### src/rtl/edge_detector_multi.sv
`default_nettype none
// ============================================================================
//  Module   : edge_detector_multi
//  Brief    : N-channel edge detector. Each channel has an input synchroniser,
//             a glitch filter, a Moore edge FSM, a per-channel mode
//             (off/rise/fall/both), a registered one-cycle tick and a
//             saturating event counter with synchronous clear.
//  Revision : 1.0 - initial release
// ============================================================================
module edge_detector_multi #(
    parameter int N           = 4,
    parameter int SYNC_STAGES = 2,
    parameter int FILTER_LEN  = 1,
    parameter int CNT_W       = 8
) (
    input  logic               clk,
    input  logic               rst,
    input  logic [N-1:0]       sig,
    input  logic [2*N-1:0]     mode,
    input  logic [N-1:0]       clr,
    output logic [N-1:0]       lvl,
    output logic [N-1:0]       tick,
    output logic [N*CNT_W-1:0] evt_cnt
);

    // Filter counter must hold 0..FILTER_LEN-1; one extra bit keeps it >=1 wide.
    localparam int c_FC_W = $clog2(FILTER_LEN) + 1;
    localparam logic [c_FC_W-1:0] c_FC_LAST = c_FC_W'(FILTER_LEN - 1);
    localparam logic [CNT_W-1:0]  c_CNT_MAX = '1;

    // Edge FSM encoding
    localparam logic [1:0] c_ST_LOW  = 2'd0;
    localparam logic [1:0] c_ST_RISE = 2'd1;
    localparam logic [1:0] c_ST_HIGH = 2'd2;
    localparam logic [1:0] c_ST_FALL = 2'd3;

    for (genvar i = 0; i < N; i++) begin : g_ch
        logic [SYNC_STAGES-1:0] r_sync;
        logic [c_FC_W-1:0]      r_fc;
        logic                   r_lvl;
        logic [1:0]             r_state;
        logic [1:0]             w_state_nxt;
        logic                   w_tick_nxt;
        logic                   r_tick;
        logic [CNT_W-1:0]       r_cnt;
        logic [1:0]             w_mode;
        logic                   w_sync;

        assign w_mode = mode[2*i +: 2];
        assign w_sync = r_sync[SYNC_STAGES-1];

        // Shift the asynchronous pin through the synchroniser chain.
        always_ff @(posedge clk) begin
            if (rst) begin
                r_sync <= '0;
            end else begin
                r_sync <= {r_sync[SYNC_STAGES-2:0], sig[i]};
            end
        end

        // Accept a level change only after FILTER_LEN consecutive differing samples.
        always_ff @(posedge clk) begin
            if (rst) begin
                r_fc  <= '0;
                r_lvl <= 1'b0;
            end else if (w_sync == r_lvl) begin
                r_fc <= '0;
            end else if (r_fc == c_FC_LAST) begin
                r_lvl <= w_sync;
                r_fc  <= '0;
            end else begin
                r_fc <= r_fc + c_FC_W'(1);
            end
        end

        // Edge FSM state register.
        always_ff @(posedge clk) begin
            if (rst) begin
                r_state <= c_ST_LOW;
            end else begin
                r_state <= w_state_nxt;
            end
        end

        // Next state from the filtered level; tick qualified by the mode
        // present at the edge that enters RISE/FALL.
        always_comb begin
            w_state_nxt = r_state;
            w_tick_nxt  = 1'b0;
            case (r_state)
                c_ST_LOW:  w_state_nxt = r_lvl ? c_ST_RISE : c_ST_LOW;
                c_ST_RISE: w_state_nxt = r_lvl ? c_ST_HIGH : c_ST_FALL;
                c_ST_HIGH: w_state_nxt = r_lvl ? c_ST_HIGH : c_ST_FALL;
                c_ST_FALL: w_state_nxt = r_lvl ? c_ST_RISE : c_ST_LOW;
                default:   w_state_nxt = c_ST_LOW;
            endcase
            w_tick_nxt = ((w_state_nxt == c_ST_RISE) && w_mode[0]) ||
                         ((w_state_nxt == c_ST_FALL) && w_mode[1]);
        end

        // Registered tick, aligned with the cycle the FSM sits in RISE/FALL.
        always_ff @(posedge clk) begin
            if (rst) begin
                r_tick <= 1'b0;
            end else begin
                r_tick <= w_tick_nxt;
            end
        end

        // Saturating event counter; a clear coinciding with an event keeps that event.
        always_ff @(posedge clk) begin
            if (rst) begin
                r_cnt <= '0;
            end else if (clr[i]) begin
                r_cnt <= w_tick_nxt ? CNT_W'(1) : '0;
            end else if (w_tick_nxt && (r_cnt != c_CNT_MAX)) begin
                r_cnt <= r_cnt + CNT_W'(1);
            end
        end

        assign lvl[i]                   = r_lvl;
        assign tick[i]                  = r_tick;
        assign evt_cnt[i*CNT_W +: CNT_W] = r_cnt;
    end

endmodule
`default_nettype wire

### config.mk
export PLATFORM = asap7
export DESIGN_NAME = edge_detector_multi
export DESIGN_NICKNAME = d
export VERILOG_FILES = /design/src/rtl/edge_detector_multi.sv
export SDC_FILE = /design/constraint.sdc
export NUM_CORES = 1
export LEC_CHECK = 0
export BUFFER_PORTS_ARGS = -buffer_cell BUFx3_ASAP7_75t_R
export CAP_MARGIN = 0
export CELL_PAD_IN_SITES_DETAIL_PLACEMENT = 1
export CELL_PAD_IN_SITES_GLOBAL_PLACEMENT = 1
export CORE_UTILIZATION = 47
export CORNER = BC
export CTS_CLUSTER_DIAMETER = 15
export DETAILED_ROUTE_END_ITERATION = 10
export GPL_ROUTABILITY_DRIVEN = 0
export PLACE_DENSITY_LB_ADDON = 0.3
export SYNTH_ARGS = -nofsm -noshare
export SYNTH_HDL_FRONTEND = slang
export SYNTH_SLANG_ARGS = --single-unit
### constraint.sdc
# times in ps, capacitances in fF
create_clock -name clk -period 310 [get_ports clk]
set_clock_uncertainty 10 [all_clocks]
set_input_delay 31 -clock clk [delete_from_list [all_inputs] [get_ports clk]]
set_output_delay 31 -clock clk [all_outputs]
set_load 0.5 [all_outputs]
# Yosys cells after proc, flatten, opt, wreduce, memory -nomap -nowiden

Cells that the tools add are included.
W data, S select, Z words.

Add/sub/neg operators: 8
Equality and inequality tests: 28
Mux-type cells: 24
Bitwise logic cells: 8
Reductions and logical operators: 40

Operator list:

| cell                  | number |
|---|---|
| $mux W8               | 8 |
| $add A8 B1 Y8 const B | 4 |
| $ne A8 B8 Y1 const B  | 4 |
| $eq A2 B2 Y1 const B  | 12 |
| $eq A2 B1 Y1 const B  | 8 |
| $pmux W2 S2           | 4 |
| $reduce_or A2 Y1      | 8 |
| $logic_and A1 B1 Y1   | 12 |
| $mux W1               | 12 |
| $reduce_or A3 Y1      | 4 |
| $logic_not A2 Y1      | 4 |
| $not A1 Y1            | 8 |
| $reduce_and A2 Y1     | 4 |
| $reduce_bool A2 Y1    | 4 |
| $add A1 B1 Y1 const B | 4 |
| $eq A1 B1 Y1          | 4 |
| $logic_or A1 B1 Y1    | 4 |

Register bits: 60
Input port bits: 18
Output and inout port bits: 40
Logic and storage cells: 132

# Logic depth before layout (Yosys ltp)

Gate-level depths: netlist of run 1.

Depth in word-level cells: 9
Gate-level depth with buffers: 7
Depth with buffers taken out: 5

# Least setup slack after synthesis of run 1

Ideal clock, no wire load.

Kind: reg-to-reg
Start: reg g_ch[0].r_cnt[1]
End: reg g_ch[0].r_cnt[1]
Setup time: 15.2 ps
Arrival time: 171.7 ps
Path slack: 113.1 ps
Stages on the path, launching flop included: 8
Buffers on the path: 2
Period minus slack after synthesis: 196.9 ps
Cell sequence: DFFHQNx1 BUFx6f OR5x2 NOR3x2 AO21x2 BUFx6f OR3x1 AND3x2

Longest elaborated chain between the ends: 3

RTL lines:

| element                                               | RTL line | source |
|---|---|---|
| from (decl)                                           | 45       | `logic [CNT_W-1:0] r_cnt;` |
| from (signal assigned)                                | 115      | `r_cnt <= w_tick_nxt ? CNT_W'(1) : '0;` |
| from (signal assigned)                                | 117      | `r_cnt <= r_cnt + CNT_W'(1);` |
| $add A8 B1 Y8 / $ne A8 B8 Y1 (equally long branches)  | 117, 116 |  |
| $mux W8 / $logic_and A1 B1 Y1 (equally long branches) | 116      | `end else if (w_tick_nxt && (r_cnt != c_CNT_MAX)) begin` |
| $mux W8 / $reduce_bool A2 Y1 (equally long branches)  | -        |  |

Several ways; a longest one is shown, not always the timed one. The select of a mux whose other input is x is not followed.
A chain may end at the register's enable or synchronous reset.

# Final worst setup path of run 1

Start: reg g_ch[3].r_cnt[3]
End: reg g_ch[3].r_cnt[2]

Longest elaborated chain between the ends: 3

RTL lines:

| element                      | RTL line |
|---|---|
| from (decl)                  | 45 |
| from (signal assigned)       | 115 |
| from (signal assigned)       | 117 |
| $ne A8 B8 Y1                 | 116 |
| $logic_and A1 B1 Y1          | 116 |
| $reduce_bool A2 Y1 (no line) | - |

No other way between the ends.

==> run summary, run 1 <==
Worst-path clk slew: 23 ps
TritonCTS clock tree: built
Fill cells: 600
Synth Register Bits: 60
total CTS buffers: 9
Worst path max stage delay: 47 ps
pre-CTS WS: 106 ps
Max Buffers Root-to-Sink: 2
DP Cell Count: 405
Core ar.: 80.8 um^2
post-DP HPWL: 502 um
critical path peak fanout: 6
post-synthesis async set-or-reset flop share: 0
synth top area cells: DFFHQNx1 (45%), INVx1 (5.4%), OA211x2 (5.1%)
number of remaining DRC errors: 0
vias in the first global route: 2602
GRT overflow: 0
slowest library cell on the worst path: OR5x1
TNS Setup: 0 ps
Syn Area/Cell: 0.132 um^2
Power, Total: 0.815 mW
clk root buf: BUFx2
max frequency: 4.93 GHz
die span in y: 11.1 um
Post-DRT Antenna Nets: 0
Nets: 382
critical path arrival: 227 ps
WL M3: 313 um
Final Worst Setup Slack: 107 ps
RSZ-0062 raised after global routing: no
CP startpoint kind: flip-flop
Initial DRC Count: 89
Finished Layout Cells: 434
share of cells above drive strength 1: 0.424
Initial Util: 0.482
I/O pin total: 58
Area growth, synth to finish: 21.0%
Worst Hold Class: in2reg
top routing layer used: M5
hold_buf cts: 14
wl on M2: 270 um
PortBufs: 57
Worst slew margin: 0.721
status: complete, no violations
CP Capture Type: flip-flop
# setup viols final: 0
via count: 2638
worst path cell trace: OR5x1 -> OR4x1 -> OA21x2 -> NAND2x1 -> AND4x1
Placement Rows: 33
maxcap violations: 0
Worst-Skew Late Latency: 44 ps
total length of routed wires: 661 um
pin count of the biggest net entering global routing: 21
postcts setup bufs: 0
First-pass DRT Iterations: 4
Hold Worst Slack: 6.03 ps
maximum vdd drop: 0.00342 V
pwr/cell area: 17300 nW/um^2
area leader, netlist: DFFHQNx1
Fin. Hold Viols: 0
post-synth top area share: 0.449
H-Tree Level Count: 3
min cycle time layout: 203 ps
Setup Crit Path Kind: reg2reg
Die X: 11.1 um
DIE AREA: 123 um^2
final period utilization: 0.654
Crit path required time: 334 ps
Tightest Pin Transition: 89.2 ps
M4 WL: 48 um
Mapped Area: 38.9 um^2
post-CTS resize count: 0
Seq/Total Area, Yosys: 0.449
Slew Limit Fails: 0
Synth cell types: 34
WL/cell: 1.52 um
total leakage power: 30.2 nW
WP buf/inv: 0
Ant. Diodes: 0
first-pass GRT wire length: 1.13 mm
Placed Area: 44.6 um^2
ys flop type: DFFHQNx1
clk sink count: 60
dominant delay contributor by cell family on the critical path: simple AND/OR/NAND/NOR gates
final core utilization: 0.583
synth warn: 1
Synth Instances: 295
DR vias/cell: 6.08
GR Util All Layers: 0.0700
design area: 47.1 um^2
cell families after synthesis:
family          after synthesis  synth area share
other cells                   1           0.00112
simple gates                103             0.249
xor+xnor                     11            0.0453
buf+inv                      65            0.0929
compound gates               55             0.162
flops                        60             0.449
path summary, 6_finish.rpt:
kind / startpoint / to / slack, ps / cells after the start
worst min-delay path: clr[2] / g_ch[2].r_cnt[0]$_SDFFE_PP0P_ / 6 / 4
worst min register to register: g_ch[3].r_sync[0]$_SDFF_PP0_ / g_ch[3].r_sync[1]$_SDFF_PP0_ / 21 / 1
worst max-delay path: g_ch[3].r_cnt[3]$_SDFFE_PP0P_ / g_ch[3].r_cnt[2]$_SDFFE_PP0P_ / 107 / 5
worst max register to register: g_ch[3].r_cnt[3]$_SDFFE_PP0P_ / g_ch[3].r_cnt[2]$_SDFFE_PP0P_ / 107 / 5
worst min-delay path: cells and delay by family:
family | cells | cell delay [ps]
simple gates | 1 | 12
compound gates | 1 | 7
buf+inv | 2 | 23
Yosys cell counts, types with 2 or more instances:
cell type / count
OA21x2: 7
NAND2x1: 10
BUFx2: 12
AO21x2: 2
OR3x2: 2
DFFHQNx1: 60
AND3x1: 11
OR3x1: 16
OR4x1: 8
INVx1: 48
AO21x1: 6
AOI211x1: 2
OR2x2: 10
BUFx6f: 3
OA211x2: 17
AOI21x1: 5
XOR2x2: 3
XNOR2x2: 8
AND2x2: 16
NOR2x1: 19
AND4x1: 2
OR5x1: 3
OAI21x1: 14
sequential cells by signal, summed over array words and instances, names as in the netlist:
register / flops
g_ch.r_sync: 8
g_ch.r_cnt: 32
g_ch.r_tick: 4
g_ch.r_fc: 4
g_ch.r_lvl: 4
g_ch.r_state: 8
where the power goes:
part	total [mW]	switching, mW	internal, mW
clock network	0.204	0.0993	0.105
registers	0.370	0.0252	0.345
logic	0.241	0.111	0.130
total	0.815	0.235	0.580
per-layer routing:
| metal | track usage | vias to the layer above |
|---|---|---|
| M7 | 0 | - |
| M6 | 0 | 0 |
| M5 | 0.0324 | 0 |
| M4 | 0.0269 | 44 |
| M3 | 0.133 | 105 |
| M2 | 0.151 | 1390 |
| M1 | - | 1099 |
final cells by class:
| type | count | area (um^2) | area share |
|---|---|---|---|
| inverter | 49 | 2.22 | 0.0471 |
| sequential | 60 | 17.5 | 0.372 |
| clock buffer | 15 | 1.50 | 0.0319 |
| multi-input combinational | 169 | 17.8 | 0.377 |
| tap | 66 | 1.92 | 0.0409 |
| tie | 4 | 0.175 | 0.00372 |
| timing repair buffer | 71 | 6.01 | 0.128 |
cell usage in the layout, fill, tap and decap left out, types with 2 or more instances in the layout:
| master | netlist | routed |
|---|---|---|
| TIELOx1 | 1 | 4 |
| BUFx3 | 1 | 57 |
| AND2x2 | 16 | 16 |
| OR3x2 | 2 | 2 |
| XNOR2x2 | 8 | 8 |
| DFFHQNx1 | 60 | 60 |
| INVx1 | 48 | 48 |
| AOI21x1 | 5 | 5 |
| XOR2x2 | 3 | 3 |
| OA211x2 | 17 | 17 |
| AO21x1 | 6 | 6 |
| BUFx12 | 0 | 2 |
| AND4x1 | 2 | 2 |
| NAND2x1 | 10 | 10 |
| OR4x1 | 8 | 8 |
| OAI21x1 | 14 | 14 |
| OA21x2 | 7 | 7 |
| OR2x2 | 10 | 10 |
| NOR2x1 | 19 | 19 |
| OR5x1 | 3 | 3 |
| AND3x1 | 11 | 11 |
| AO21x2 | 2 | 2 |
| OR3x1 | 16 | 16 |
| BUFx4f | 0 | 2 |
| AOI211x1 | 2 | 2 |
| BUFx2 | 12 | 25 |
(Power assumes the default switching activity.)
==> run 2: changes to the inputs <==
--- a/config.mk
+++ b/config.mk
@@ -9,7 +9,7 @@
 export CAP_MARGIN = 0
 export CELL_PAD_IN_SITES_DETAIL_PLACEMENT = 1
 export CELL_PAD_IN_SITES_GLOBAL_PLACEMENT = 1
-export CORE_UTILIZATION = 47
+export CORE_UTILIZATION = 44
 export CORNER = BC
 export CTS_CLUSTER_DIAMETER = 15
 export DETAILED_ROUTE_END_ITERATION = 10
==> constraint.sdc (replaced) <==
# times in ps, capacitances in fF
create_clock -name clk -period 206 [get_ports clk]
set_clock_uncertainty 10 [all_clocks]
set_input_delay 20.6 -clock clk [delete_from_list [all_inputs] [get_ports clk]]
set_output_delay 20.6 -clock clk [all_outputs]
set_load 0.5 [all_outputs]
==> run summary, run 2 (same netlist as run 1, synthesis figures left out) <==
Die X: 11.4 um (+2.8%)
Placement Rows: 34 (+3.0%)
WP buf/inv: 1 (+1)
min cycle time layout: 195 ps (-7.79 ps)
Largest regs: g_ch.r_cnt (32), g_ch.r_state (8), g_ch.r_sync (8)
pin count of the biggest net entering global routing: 19 (-9.5%)
Hold Worst Slack: 4.04 ps (-1.99 ps)
post-DP HPWL: 537 um (+7.1%)
clk sink count: 60 (unchanged)
hold_buf cts: 23 (+9)
Fin. Hold Viols: 0 (unchanged)
critical path peak fanout: 6 (unchanged)
design area: 48.9 um^2 (+3.9%)
Power, Total: 1.22 mW (+49%)
GRT Max-Usage Layer: M2
Post-DRT Antenna Nets: 0 (unchanged)
worst path cell trace: XNOR2x2 -> OR3x1 -> AND2x2 -> OR3x1 -> AOI211x1 -> BUFx2
I/O pin total: 58 (unchanged)
critical path arrival: 221 ps (-5 ps)
share of cells above drive strength 1: 0.459 (+0.0353)
Reg with most FFs: g_ch.r_cnt
Worst path max stage delay: 44 ps (-3 ps)
DIE AREA: 130 um^2 (+5.6%)
most frequent cells in the layout: BUFx3 (72), DFFHQNx1 (60), INVx1 (48), BUFx2 (35), NOR2x1 (19)
total leakage power: 32.5 nW (+7.6%)
CP dominant cell by count: OR3x1
total CTS buffers: 9 (unchanged)
TritonCTS clock tree: built
commonest non-fill, non-tap cell in the layout: BUFx3
CP Capture Type: flip-flop
max reg flops: 32 (unchanged)
Slew Limit Fails: 0 (unchanged)
GR Util All Layers: 0.0711 (+0.00107)
slowest library cell on the worst path: DFFHQNx1
Initial Util: 0.454 (-0.0277)
Nets: 406 (+6.3%)
max frequency: 5.13 GHz (+4.0%)
Worst-Skew Late Latency: 44 ps (about the same)
maxcap violations: 0 (unchanged)
Max Buffers Root-to-Sink: 2 (unchanged)
Core ar.: 85.8 um^2 (+6.1%)
Placed Area: 45.9 um^2 (+3.1%)
CP startpoint kind: flip-flop
first-pass GRT wire length: 1.24 mm (+9.3%)
Worst slew margin: 0.841 (+0.119)
PortBufs: 57 (unchanged)
M2 global-route usage: 0.156 (+0.00431)
clk root buf: BUFx2
status: complete, no violations
Worst Hold Class: in2reg
Worst-path clk slew: 22 ps (about the same)
dominant delay contributor by cell family on the critical path: simple AND/OR/NAND/NOR gates
number of remaining DRC errors: 0 (unchanged)
die span in y: 11.4 um (+2.8%)
Setup Crit Path Kind: reg2reg
H-Tree Level Count: 3 (unchanged)
via count: 2720 (+3.1%)
TNS Setup: 0 ps (unchanged)
post-CTS resize count: 0 (unchanged)
Initial DRC Count: 89 (unchanged)
Crit path required time: 232 ps (-102 ps)
M4 Resource Use GR: 0.0222 (-0.00470)
GR Util M3: 0.142 (+0.00965)
pwr/cell area: 24900 nW/um^2 (+44%)
GRT overflow: 0 (unchanged)
Fill cells: 658 (+9.7%)
Tightest Pin Transition: 51.0 ps (-38.2 ps)
RSZ-0062 raised after global routing: no
# setup viols final: 0 (unchanged)
maximum vdd drop: 0.00519 V (+52%)
DR vias/cell: 5.91 (-2.7%)
WL/cell: 1.58 um (+3.8%)
final period utilization: 0.946 (+0.292)
postcts setup bufs: 0 (unchanged)
total length of routed wires: 727 um (+10%)
vias in the first global route: 2794 (+7.4%)
Area growth, synth to finish: 25.7%
Ant. Diodes: 0 (unchanged)
First-pass DRT Iterations: 3 (-1)
[run 2: final timing paths]
check	startpoint	endpoint	slack (ps)	depth (start not counted)
max	g_ch[1].r_state[1]$_SDFF_PP0_	g_ch[1].r_cnt[7]$_SDFFE_PP0P_	11	6
min	clr[1]	g_ch[1].r_cnt[4]$_SDFFE_PP0P_	4	4
max reg2reg	g_ch[1].r_state[1]$_SDFF_PP0_	g_ch[1].r_cnt[7]$_SDFFE_PP0P_	11	6
min reg2reg	g_ch[1].r_sync[0]$_SDFF_PP0_	g_ch[1].r_sync[1]$_SDFF_PP0_	21	1
[run 2: layout make-up]
type / count / area (um^2) / share of cell area
Clock buffer: 14 / 1.22 / 0.0250
Clock inverter: 1 / 0.0729 / 0.00149
Inverter: 49 / 2.22 / 0.0453
Multi-Input combinational cell: 169 / 17.8 / 0.363
Sequential cell: 60 / 17.5 / 0.358
Tap cell: 68 / 1.98 / 0.0405
Tie cell: 4 / 0.175 / 0.00358
Timing Repair Buffer: 95 / 7.98 / 0.163
[run 2: metal layers]
layer	vias to the layer above	part of all wire	wire, um
M6	0	0	0
M5	0	0.036	26
M1	1147	-	-
M2	1438	0.42	302
M7	-	0	0
M4	36	0.062	45
M3	99	0.48	352
[run 2: worst reg2reg max path, stage delays in order, from the launching register on]
cell and delay, ps:
DFFHQNx1 44, XNOR2x2 30, OR3x1 24, AND2x2 24, OR3x1 29, AOI211x1 12
BUFx2 16
[run 2: per-stage QoR]
stage               worst slack [ps]   util  instances
floorplan                       9.07      -        298
global placement                17.5  0.536        422
detailed placement              15.1  0.536        422
CTS                             13.8  0.570        460
global route                    5.64  0.570        460
finish                          11.0  0.570        460
[run 2: power breakdown]
group	switching (mW)	internal [mW]
clock	0.153	0.123
sequential	0.0277	0.519
combinational	0.183	0.211
total	0.363	0.853
